--- config.mk ---
export PLATFORM = asap7
export DESIGN_NAME = sw_bist
export DESIGN_NICKNAME = d
export VERILOG_FILES = /design/src/rtl/sw_bist_pkg.sv /design/src/rtl/sw_debounce.sv /design/src/rtl/sw_bist.sv
export SDC_FILE = /design/constraint.sdc
export NUM_CORES = 1
export LEC_CHECK = 0
export ABC_AREA = 1
export CORE_ASPECT_RATIO = 0.9
export CORE_MARGIN = 2
export CORE_UTILIZATION = 55
export CORNER = WC
export DETAILED_ROUTE_END_ITERATION = 6
export DONT_BUFFER_PORTS = 1
export PLACE_DENSITY = 0.73
export SLEW_MARGIN = 15
export SYNTH_ARGS = -nofsm -noshare
export SYNTH_HDL_FRONTEND = slang
export SYNTH_SLANG_ARGS = --single-unit
--- constraint.sdc ---
# times in ps, capacitances in fF
create_clock -name clk -period 493 [get_ports clk]
set_input_delay 73.95 -clock clk [delete_from_list [all_inputs] [get_ports clk]]
set_output_delay 73.95 -clock clk [all_outputs]
set_load 1 [all_outputs]
--- src/rtl/sw_bist_pkg.sv ---
// Shared types and helpers for the switch self-test checker.
package sw_bist_pkg;

  typedef enum logic [2:0] {
    S_IDLE,
    S_ARM,
    S_TEST,
    S_PASS,
    S_FAIL
  } state_t;

  localparam logic [15:0] LED_ALL = 16'hFFFF;

  // Bits needed to hold any value in 0..max_val (at least one bit).
  function automatic int cnt_w(input int max_val);
    return (max_val < 2) ? 1 : $clog2(max_val + 1);
  endfunction

endpackage

--- src/rtl/sw_debounce.sv ---
// 16-bit switch synchronizer with a shared sample tick and two-sample debounce.
module sw_debounce
  import sw_bist_pkg::*;
#(
  parameter int DEBOUNCE_CYC = 1_000_000
) (
  input  logic        clk,
  input  logic        rst_n,
  input  logic [15:0] d_raw,
  output logic [15:0] d_db
);

  localparam int            TW       = cnt_w(DEBOUNCE_CYC - 1);
  localparam logic [TW-1:0] TICK_MAX = TW'(DEBOUNCE_CYC - 1);

  logic [15:0]   sync1, sync2, samp;
  logic [TW-1:0] tick_cnt;
  logic          tick;
  logic [15:0]   agree;

  assign tick  = (tick_cnt == TICK_MAX);
  // A bit is accepted only when this sample matches the previous one.
  assign agree = ~(sync2 ^ samp);

  // Two-flop synchronizer on the raw switch pins.
  always_ff @(posedge clk or negedge rst_n) begin
    if (!rst_n) begin
      sync1 <= '0;
      sync2 <= '0;
    end else begin
      sync1 <= d_raw;
      sync2 <= sync1;
    end
  end

  // Free-running tick shared by all 16 bits.
  always_ff @(posedge clk or negedge rst_n) begin
    if (!rst_n)    tick_cnt <= '0;
    else if (tick) tick_cnt <= '0;
    else           tick_cnt <= tick_cnt + TW'(1);
  end

  // On each tick, take a new sample and update bits whose last two samples agree.
  always_ff @(posedge clk or negedge rst_n) begin
    if (!rst_n) begin
      samp <= '0;
      d_db <= '0;
    end else if (tick) begin
      samp <= sync2;
      d_db <= (sync2 & agree) | (d_db & ~agree);
    end
  end

endmodule

--- src/rtl/sw_bist.sv ---
// Switch self-test: require all switches off, then see each go off->on->off.
module sw_bist
  import sw_bist_pkg::*;
#(
  parameter int CLK_HZ       = 100_000_000,
  parameter int DEBOUNCE_CYC = 1_000_000,
  parameter int TIMEOUT_S    = 30
) (
  input  logic        clk,
  input  logic        rst_n,
  input  logic        start,
  input  logic [15:0] sw,
  output logic [15:0] led,
  output logic        busy,
  output logic        pass,
  output logic        fail
);

  localparam int              PW      = cnt_w(CLK_HZ - 1);
  localparam int              SECW    = cnt_w(TIMEOUT_S);
  localparam int              BW      = cnt_w(CLK_HZ / 2 - 1);
  localparam logic [PW-1:0]   PRE_MAX = PW'(CLK_HZ - 1);
  localparam logic [SECW-1:0] SEC_MAX = SECW'(TIMEOUT_S);
  localparam logic [BW-1:0]   BLK_MAX = BW'(CLK_HZ / 2 - 1);

  logic [15:0]     sw_db;
  logic            start_s1, start_s2, start_prev, start_edge;
  logic [BW-1:0]   blk_cnt;
  logic            blink;
  state_t          state;
  logic [15:0]     seen_hi, done;
  logic [PW-1:0]   pre_cnt;
  logic [SECW-1:0] sec_cnt;
  logic            expired, arm_go;

  sw_debounce #(.DEBOUNCE_CYC(DEBOUNCE_CYC)) u_db (
    .clk   (clk),
    .rst_n (rst_n),
    .d_raw (sw),
    .d_db  (sw_db)
  );

  // Start button synchronizer plus previous-value register for edge detect.
  always_ff @(posedge clk or negedge rst_n) begin
    if (!rst_n) begin
      start_s1   <= 1'b0;
      start_s2   <= 1'b0;
      start_prev <= 1'b0;
    end else begin
      start_s1   <= start;
      start_s2   <= start_s1;
      start_prev <= start_s2;
    end
  end

  assign start_edge = start_s2 & ~start_prev;
  // Start is only honoured outside ARM/TEST.
  assign arm_go     = start_edge &&
                      (state == S_IDLE || state == S_PASS || state == S_FAIL);
  assign expired    = (sec_cnt == SEC_MAX);

  // 1 Hz blink, free-running from reset.
  always_ff @(posedge clk or negedge rst_n) begin
    if (!rst_n) begin
      blk_cnt <= '0;
      blink   <= 1'b0;
    end else if (blk_cnt == BLK_MAX) begin
      blk_cnt <= '0;
      blink   <= ~blink;
    end else begin
      blk_cnt <= blk_cnt + BW'(1);
    end
  end

  // Test FSM with masks and the ARM-anchored timeout (progress never extends it).
  always_ff @(posedge clk or negedge rst_n) begin
    if (!rst_n) begin
      state   <= S_IDLE;
      seen_hi <= '0;
      done    <= '0;
      pre_cnt <= '0;
      sec_cnt <= '0;
    end else begin
      if (arm_go) begin
        pre_cnt <= '0;
        sec_cnt <= '0;
      end else if (pre_cnt == PRE_MAX) begin
        pre_cnt <= '0;
        if (!expired) sec_cnt <= sec_cnt + SECW'(1);
      end else begin
        pre_cnt <= pre_cnt + PW'(1);
      end

      case (state)
        S_ARM: begin
          seen_hi <= '0;
          done    <= '0;
          if (sw_db == '0)  state <= S_TEST;
          else if (expired) state <= S_FAIL;
        end
        S_TEST: begin
          seen_hi <= seen_hi | sw_db;
          done    <= done | (seen_hi & ~sw_db);
          // Completion beats a coincident timeout.
          if (done == LED_ALL) state <= S_PASS;
          else if (expired)    state <= S_FAIL;
        end
        S_IDLE, S_PASS, S_FAIL: begin
          if (arm_go) begin
            state   <= S_ARM;
            seen_hi <= '0;
            done    <= '0;
          end
        end
        default: state <= S_IDLE;
      endcase
    end
  end

  // Registered outputs decoded from state and masks.
  always_ff @(posedge clk or negedge rst_n) begin
    if (!rst_n) begin
      led  <= '0;
      busy <= 1'b0;
      pass <= 1'b0;
      fail <= 1'b0;
    end else begin
      busy <= (state == S_ARM) || (state == S_TEST);
      pass <= (state == S_PASS);
      fail <= (state == S_FAIL);
      case (state)
        S_IDLE:  led <= sw_db;
        S_ARM:   led <= blink ? LED_ALL : '0;
        S_TEST:  led <= done;
        S_PASS:  led <= LED_ALL;
        S_FAIL:  led <= blink ? ~done : '0;
        default: led <= '0;
      endcase
    end
  end

endmodule

==> metrics.yaml, run 1 <==
outcome:
  outcome: "completed"
yosys:
  synth_area_leaders: "DFFASRHQNx1, NAND2x1, NOR2x1, NAND3x1, INVx1"
  synthArstFlopShare: 1.00
  avgSynthCellArea_um2: 0.148
  synth_top_area_cell: "DFFASRHQNx1"
  ys_ff_latch: 200
  synth_warnings: 1
  ys.flop_type: "DFFASRHQNx1"
  synthDistinctLibCells: 34
  synth_top_area_frac: 0.491
  syn_area_um2: 154
  ys_seq_area_frac: 0.491
  synthCells: 1046
timing:
  period_minus_slack_ps: 459
  hold_viol_final: 0
  drv_slew: 0
  fin_crit_sh: 0.931
  tightest_slew_ps: 188
  grt_setup_unrepaired: "false"
  fin_skew_ps: 9.63
  clock.fmax_mhz: 2180
  setup_viol: 0
  finalSetupTns_ps: 0
  timing.hold.ws_ps: 18.2
  relSlewSlack: 0.412
floorplan:
  start_util: 0.560
  die_x_um: 21.7
  coreArea_um2: 276
  die-height_um: 19.9
  dieArea_um2: 431
  pin_count: 38
  rows: 58
worst_setup_path:
  ff2ff_path_depth: 8
  critPathMaxStageDelay_ps: 108
  worst-endpoint-required_ps: 588
  reg2reg_from: "pre_cnt[0]"
  critical_path.max_fanout: 7
  crit_family: "simple AND/OR/NAND/NOR gates"
  setup.worst_path.start_class: "flop"
  slowest_stage: "DFFASRHQNx1"
  regToRegSetupSlack_ps: 34
  worst-path-buf-inv: 1
  reg2reg_to: "pre_cnt[16]"
  path_cells: "NOR2x1, NAND2x1, NOR2x1, NAND2x1, INVx1, NAND2x1, OR2x2, AOI21x1"
  crit_type: "flop to flop"
  cp.arrival_ps: 554
  crit_top_cell: "NAND2x1"
  endpoint_kind: "flop"
placement:
  gp_congestion: 0.553
  port_buffers: 0
  post-dp-hpwl_mm: 1.73
min_path:
  hp-class: "input pin to async pin"
clock_network:
  cts_tree: "done"
  htree_levels: 4
  root_buffer: "BUFx4"
  clk_pin_slew_ps: 27
  cts-buffers-inserted: 17
  clock_latency_ps: 130
  clk_path_buf_depth: 2
  numClockSinks: 200
detailed_routing:
  initialDrtViolationCount: 254
  wl_mm: 2.50
  viasPerCell: 6.46
  wl_per_cell_um: 1.71
  wl_m3_mm: 1.21
  route.m4.wl_um: 199
  ant_nets: 0
  drt-m2-wl_mm: 1.04
  dr.pass1.iters: 4
  num_vias: 9452
  drc_errors: 0
grt:
  grtUsageTotal: 0.0732
  grt_pass1_vias: 8579
  grt_pass1_wl_mm: 4.16
  grt_max_degree: 201
  globalRouteOverflowTotal: 0
layout:
  fin_nets: 1354
  registers.top_by_ff_count: "pre_cnt"
  largest_reg_flops: 27
  reg.largest.list: "pre_cnt (27), blk_cnt (26), u_db.tick_cnt (20)"
  final_layout_size_suffix_gt1_frac: 0.175
  final_core_util: 0.644
  n_antenna_cell: 0
  syn_to_final_growth_pct: 15.1
  layout_common_cells: "DFFASRHQNx1, TIEHIx1, INVx1"
pwr:
  power.density_nw_per_um2: 4310
  leakage_nw: 1790
  ir_drop_mv: 3.84
flow_run:
  maxCapViolations: 0
per-stage QoR:
step / instance area (µm²) / power (W) / instances / setup slack [ps]
2_1_floorplan: 163 / 0.000446 / 1245 / 28.7
3_3_place_gp: 166 / 0.000464 / 1358 / 41.0
3_5_place_dp: 166 / 0.000464 / 1358 / 38.1
4_1_cts: 176 / 0.000769 / 1458 / 33.8
5_1_grt: 178 / 0.000795 / 1463 / 14.4
6_report: 178 / 0.000766 / 1463 / 34.0
cell families (layout without fill, tap and decap cells):
| family | Yosys count | in the layout | synth area share |
|---|---|---|---|
| AO/OA/AOI/OAI | 195 | 195 | 0.136 |
| XOR/XNOR | 31 | 31 | 0.0322 |
| buffers and inverters | 186 | 288 | 0.0619 |
| flip-flops | 200 | 200 | 0.491 |
| other | 1 | 200 | 0.000283 |
| AND/OR/NAND/NOR | 433 | 433 | 0.278 |
how the worst max path moves through the flow:
stage | to | cells after the start | startpoint | slack (ps)
after floorplan | done[0] | 8 | state[2] | 29
after global placement | pre_cnt[16] | 8 | pre_cnt[0] | 41
after detailed placement | pre_cnt[16] | 8 | pre_cnt[0] | 38
after CTS | pre_cnt[16] | 8 | pre_cnt[0] | 34
after global routing | pre_cnt[16] | 8 | pre_cnt[0] | 14
final | pre_cnt[16] | 8 | pre_cnt[0] | 34
area by class of cell:
cell class,instances,area [µm²]
clock buffers,24,4.61
tie cells,200,8.75
multi-input cells,659,69.0
flip-flops and latches,200,75.8
clock inverters,7,0.671
inverters,161,7.16
repair buffers,96,8.30
well taps,116,3.38
fillers,1430,98.0
worst min-delay path, stage by stage:
cell    delay [ps]
BUFx2           19
BUFx2           25
BUFx12          30
BUFx24          36
cell usage after synthesis, types with 4 or more instances:
master,instances
AND2x2,39
NAND3x1,47
AND3x1,31
INVx1,158
XOR2x2,26
OR2x2,17
NOR3x1,9
NAND2x2,4
NOR2x2,4
AOI21x1,36
OA21x2,7
XNOR2x2,5
NOR2x1,124
OAI21x1,57
BUFx2,15
AND4x1,5
NAND2x1,145
AO21x1,75
OR3x1,5
AO221x1,16
DFFASRHQNx1,200
report_power, final:
part	internal, W	leakage [nW]	switching, W
clock network	0.000157	105	0.000135
registers	0.000280	401	0.0000148
logic	0.0000563	1290	0.000121
timing repair:
item	CTS	global route
hold buffers	69	3
setup endpoints to repair	0	0
hold endpoints to repair	217	66
setup buffers	0	0
routing by layer:
metal	GRT usage	part of all wire
M2	0.183	0.42
M3	0.142	0.49
M4	0.0187	0.080
M5	0.0157	0.018
M6	0	0
M7	0	0
Power figures use the tool's default switching activity.
==> run 2, diff against run 1 <==
--- a/config.mk
+++ b/config.mk
@@ -6,13 +6,14 @@
 export NUM_CORES = 1
 export LEC_CHECK = 0
 export ABC_AREA = 1
+export CAP_MARGIN = 20
 export CORE_ASPECT_RATIO = 0.9
 export CORE_MARGIN = 2
-export CORE_UTILIZATION = 55
+export CORE_UTILIZATION = 30
 export CORNER = WC
 export DETAILED_ROUTE_END_ITERATION = 6
 export DONT_BUFFER_PORTS = 1
-export PLACE_DENSITY = 0.73
+export PLACE_DENSITY = 0.47
 export SLEW_MARGIN = 15
 export SYNTH_ARGS = -nofsm -noshare
 export SYNTH_HDL_FRONTEND = slang
==> run 2 against run 1 <==
- global-route usage down 2.4 points
- highest routed layer unchanged
- cell count up 2.1%
- largest power group is now the clock network
- worst hold slack worse by 9.0 ps
- clock power up 26%
- first-iteration DRC count down 22%
- fmax down 0.60%
==> metrics.yaml, run 2 (synthesized netlist as in run 1, its figures left out) <==
outcome:
  outcome: "completed"
clock_network:
  cts-buffers-inserted: 17
  numClockSinks: 200
  clock_latency_ps: 117
  htree_levels: 4
  cts_tree: "done"
  holdBufCountCts: 52
  clk_path_buf_depth: 2
  cts_setup_buffers: 0
  root_buffer: "BUFx8"
  clk_pin_slew_ps: 22
timing:
  period_minus_slack_ps: 462
  fin_ws_ps: 31.2
  relSlewSlack: 0.404
  fin_skew_ps: 9.67
  drv_slew: 0
  tightest_slew_ps: 191
  clock.fmax_mhz: 2170
  fin_crit_sh: 0.937
  grt_setup_unrepaired: "false"
  finalSetupTns_ps: 0
  hold_viol_final: 0
  setup_viol: 0
layout:
  reg.largest.list: "pre_cnt (27), blk_cnt (26), u_db.tick_cnt (20)"
  final_area_um2: 180
  n_antenna_cell: 0
  fin_nets: 1341
  final_layout_size_suffix_gt1_frac: 0.168
  syn_to_final_growth_pct: 16.5
  instances_no_fill: 1493
  largest_reg_flops: 27
  registers.top_by_ff_count: "pre_cnt"
  layout_common_cells: "DFFASRHQNx1, TIEHIx1, INVx1"
grt:
  grt_pass1_wl_mm: 4.48
  grt_pass1_vias: 8625
  grt_max_degree: 201
  globalRouteOverflowTotal: 0
  grtUsageTotal: 0.0487
floorplan:
  dieArea_um2: 712
  pin_count: 38
  coreArea_um2: 508
  die_x_um: 27.9
  start_util: 0.304
  die-height_um: 25.5
  rows: 79
detailed_routing:
  dr.pass1.iters: 4
  wl_per_cell_um: 1.86
  initialDrtViolationCount: 197
  ant_nets: 0
  wl_mm: 2.78
  viasPerCell: 6.20
  num_vias: 9259
  drc_errors: 0
pwr:
  leakage_nw: 1820
  clock_power_share: 0.435
  ir_drop_mv: 3.43
  combPwrFrac: 0.213
  switchingPower_w: 0.000297
  p_total_w: 0.000844
  p_int_w: 0.000545
  switching_share: 0.352
  power_frac_seq: 0.352
  power.density_nw_per_um2: 4690
placement:
  port_buffers: 0
  gp_congestion: 0.532
  post-dp-hpwl_mm: 1.94
  placed_area_um2: 167
  dp.cells: 1405
  pre_cts_slack_ps: 32.7
worst_setup_path:
  crit_top_cell: "AOI21x1"
  slowest_stage: "DFFASRHQNx1"
  critical_path.max_fanout: 9
  crit_family: "compound AO/OA/AOI/OAI gates"
  cp.arrival_ps: 542
  setup.worst_path.start_class: "flop"
  ff2ff_path_depth: 7
  cp.depth: 7
  endpoint_kind: "flop"
  worst-endpoint-required_ps: 573
  crit_type: "flop to flop"
  critPathMaxStageDelay_ps: 110
  worst-path-buf-inv: 2
  path_cells: "INVx1, NAND2x2, AOI21x1, BUFx2, AOI21x1, OAI21x1, NAND2x1"
flow_run:
  maxCapViolations: 0
min_path:
  hold_depth: 3
  hp-class: "input pin to flop"
==> run 2: cell count changes in the layout (fill, tap and decap cells not counted), sizes merged <==
| cell | before | now |
|---|---|---|
| BUF | 120 | 104 |
| CKINVDC | 0 | 2 |
| INV | 168 | 170 |
==> run 2: path summary, 6_finish.rpt <==
kind	from	to	slack, ps
worst max-delay path	state[0]	sec_cnt[3]	31
worst min-delay path	sw[10]	u_db.sync1[10]	9
worst max register to register	state[0]	sec_cnt[3]	31
worst min register to register	u_db.sync1[6]	u_db.sync2[6]	61
max in group asynchronous	rst_n	blk_cnt[11]	404
min in group asynchronous	rst_n	done[9]	10
==> run 2: power groups by stage <==
stage	clock [W]	sequential, W	combinational [W]
2_1_floorplan	0	0.000299	0.000147
3_3_place_gp	0	0.000302	0.000168
3_5_place_dp	0	0.000302	0.000167
4_1_cts	0.000376	0.000297	0.000180
5_1_grt	0.000389	0.000298	0.000192
6_report	0.000367	0.000297	0.000180
==> run 2: through the flow <==
stage	utilization	hold WS, ps
2_1_floorplan	-	45.7
3_3_place_gp	0.330	55.2
3_5_place_dp	0.330	55.2
4_1_cts	0.352	2.24
5_1_grt	0.354	1.94
6_report	0.354	9.24
==> run 2: routing by layer <==
layer | global-route usage | wire (µm)
M3 | 0.0926 | 1310
M2 | 0.121 | 1310
M4 | 0.0151 | 115
M7 | 0 | 0
M5 | 0.00965 | 49
M6 | 0 | 0
==> run 2: worst min-delay path: stages <==
cell and delay [ps]:
BUFx2 23, BUFx2 26, BUFx2 26
==> run 2: area by class of cell <==
cell class                      count  area (µm²)
Tie cell                          200        8.75
Sequential cell                   200        75.8
Tap cell                          158        4.61
Multi-Input combinational cell    659        69.0
Fill cell                        2500         328
Clock inverter                     11        1.49
Inverter                          161        7.16
Timing Repair Buffer               83        7.19
Clock buffer                       21        5.93
==> run 3, diff against run 2 <==
--- a/config.mk
+++ b/config.mk
@@ -7,13 +7,15 @@
 export LEC_CHECK = 0
 export ABC_AREA = 1
 export CAP_MARGIN = 20
+export CELL_PAD_IN_SITES_DETAIL_PLACEMENT = 1
+export CELL_PAD_IN_SITES_GLOBAL_PLACEMENT = 1
 export CORE_ASPECT_RATIO = 0.9
 export CORE_MARGIN = 2
 export CORE_UTILIZATION = 30
 export CORNER = WC
 export DETAILED_ROUTE_END_ITERATION = 6
 export DONT_BUFFER_PORTS = 1
-export PLACE_DENSITY = 0.47
+export PLACE_DENSITY = 0.54
 export SLEW_MARGIN = 15
 export SYNTH_ARGS = -nofsm -noshare
 export SYNTH_HDL_FRONTEND = slang
==> run 3 against run 2 <==
- final area grew 0.90%
- routed wire length is 7.1% higher
- register-to-register slack about the same
- sequential power hardly changed
- critical path type unchanged
- cell count grew 1.1%
- via count rose by 2.1%
- highest routed layer unchanged
- sequential share of layout area fell by 0.38 points
- global-route usage increased by 0.42 points
- fmax down 0.23%
==> metrics.yaml, run 3 (synthesized netlist as in run 1, its figures left out) <==
grt:
  grt_max_degree: 201
  grt_pass1_wl_mm: 4.79
  grtUsagem4: 0.0151
  use_m3: 0.0986
  m2_usage: 0.130
  busiest_layer: "M2"
  grtUsageTotal: 0.0529
  globalRouteOverflowTotal: 0
  grt_pass1_vias: 9052
timing:
  fin_crit_sh: 0.939
  clock.fmax_mhz: 2160
  period_minus_slack_ps: 463
  fin_skew_ps: 10.4
  tightest_slew_ps: 194
  setup_viol: 0
  grt_setup_unrepaired: "false"
  fin_ws_ps: 30.2
  hold_viol_final: 0
  finalSetupTns_ps: 0
  relSlewSlack: 0.392
  drv_slew: 0
pwr:
  p_total_w: 0.000847
  leakage_nw: 1850
  ir_drop_mv: 2.39
  combPwrFrac: 0.217
  clock_power_share: 0.433
  p_int_w: 0.000541
  power.density_nw_per_um2: 4660
  switchingPower_w: 0.000304
  power_frac_seq: 0.349
  switching_share: 0.359
placement:
  placed_area_um2: 168
  pre_cts_slack_ps: 31.2
  post-dp-hpwl_mm: 2.06
  port_buffers: 0
  gp_congestion: 0.536
worst_setup_path:
  cp.arrival_ps: 545
  crit_family: "simple AND/OR/NAND/NOR gates"
  crit_start: "pre_cnt[0]"
  endpoint_kind: "flop"
  cp-endpoint: "sec_cnt[1]"
  worst-path-buf-inv: 1
  cp.depth: 8
  ff2ff_path_depth: 8
  crit_type: "flop to flop"
  regToRegSetupSlack_ps: 30
  critPathMaxStageDelay_ps: 106
  reg2reg_from: "pre_cnt[0]"
  crit_top_cell: "NAND2x1"
  path_cells: "NOR2x1, NAND2x1, NOR2x1, NAND2x1, OAI21x1, BUFx2, NAND3x1, NAND2x1"
  setup.worst_path.start_class: "flop"
  critical_path.max_fanout: 8
  slowest_stage: "DFFASRHQNx1"
  worst-endpoint-required_ps: 575
  reg2reg_to: "sec_cnt[1]"
detailed_routing:
  wl_per_cell_um: 1.97
  wl_mm: 2.98
  dr.pass1.iters: 3
  num_vias: 9455
  initialDrtViolationCount: 300
  ant_nets: 0
  drc_errors: 0
  viasPerCell: 6.27
floorplan:
  die_x_um: 27.9
  die-height_um: 25.5
  coreArea_um2: 508
  rows: 79
  dieArea_um2: 712
  start_util: 0.304
  pin_count: 38
clock_network:
  numClockSinks: 200
  clk_path_buf_depth: 2
  clock_latency_ps: 119
  cts_setup_buffers: 0
  clk_pin_slew_ps: 22
  htree_levels: 4
  holdBufCountCts: 64
  root_buffer: "BUFx8"
  cts_tree: "done"
  cts-buffers-inserted: 17
layout:
  layout_common_cells: "DFFASRHQNx1, TIEHIx1, INVx1"
  final_core_util: 0.357
  final_area_um2: 182
  final_layout_size_suffix_gt1_frac: 0.178
  largest_reg_flops: 27
  registers.top_by_ff_count: "pre_cnt"
  n_antenna_cell: 0
  reg.largest.list: "pre_cnt (27), blk_cnt (26), u_db.tick_cnt (20)"
  fin_nets: 1357
  syn_to_final_growth_pct: 17.6
flow_run:
  maxCapViolations: 0
min_path:
  hp-class: "input pin to flop"
outcome:
  outcome: "completed"
## run 3: changes by cell type in the layout (fill, tap and decap cells not counted), sizes merged
cell	delta
BUF	+14
INV	+2
## run 3: routing by layer
metal | wire (µm) | up-vias
M4 | 116 | 58
M3 | 1400 | 188
M7 | 0 | -
M2 | 1390 | 5528
M6 | 0 | 0
M5 | 73 | 0
M1 | - | 3681
## run 3: cell type report
class                      count  area (µm²)
tap                          158        4.61
fill                        2814         326
clock buffer                  19        5.55
multi-input combinational    659        69.0
clock inverter                13        1.79
tie                          200        8.75
timing repair buffer          99        8.88
sequential                   200        75.8
inverter                     161        7.16
## run 3: through the flow
stage          cells  hold slack (ps)
2_1_floorplan   1245             45.7
4_1_cts         1500           0.0162
3_3_place_gp    1404             55.2
3_5_place_dp    1404             55.2
5_1_grt         1509            0.100
6_report        1509             8.40
## run 3: how the worst min path moves through the flow
stage | from | to | depth (start not counted)
final | sw[7] | u_db.sync1[7] | 3
after global placement | sw[5] | u_db.sync1[5] | 0
after floorplan | rst_n | blink | 0
after detailed placement | sw[14] | u_db.sync1[14] | 0
after CTS | sw[9] | u_db.sync1[9] | 3
after global routing | sw[7] | u_db.sync1[7] | 3
## run 3: tightest hold or removal path, delay by kind of cell
| kind | cells | cell delay [ps] |
|---|---|---|
| buf+inv | 3 | 75 |
## run 3: power groups by stage
stage	sequential, W	combinational (W)	clock (W)
5_1_grt	0.000297	0.000197	0.000389
3_5_place_dp	0.000302	0.000169	0
6_report	0.000296	0.000184	0.000367
3_3_place_gp	0.000301	0.000170	0
4_1_cts	0.000296	0.000184	0.000377
2_1_floorplan	0.000299	0.000147	0
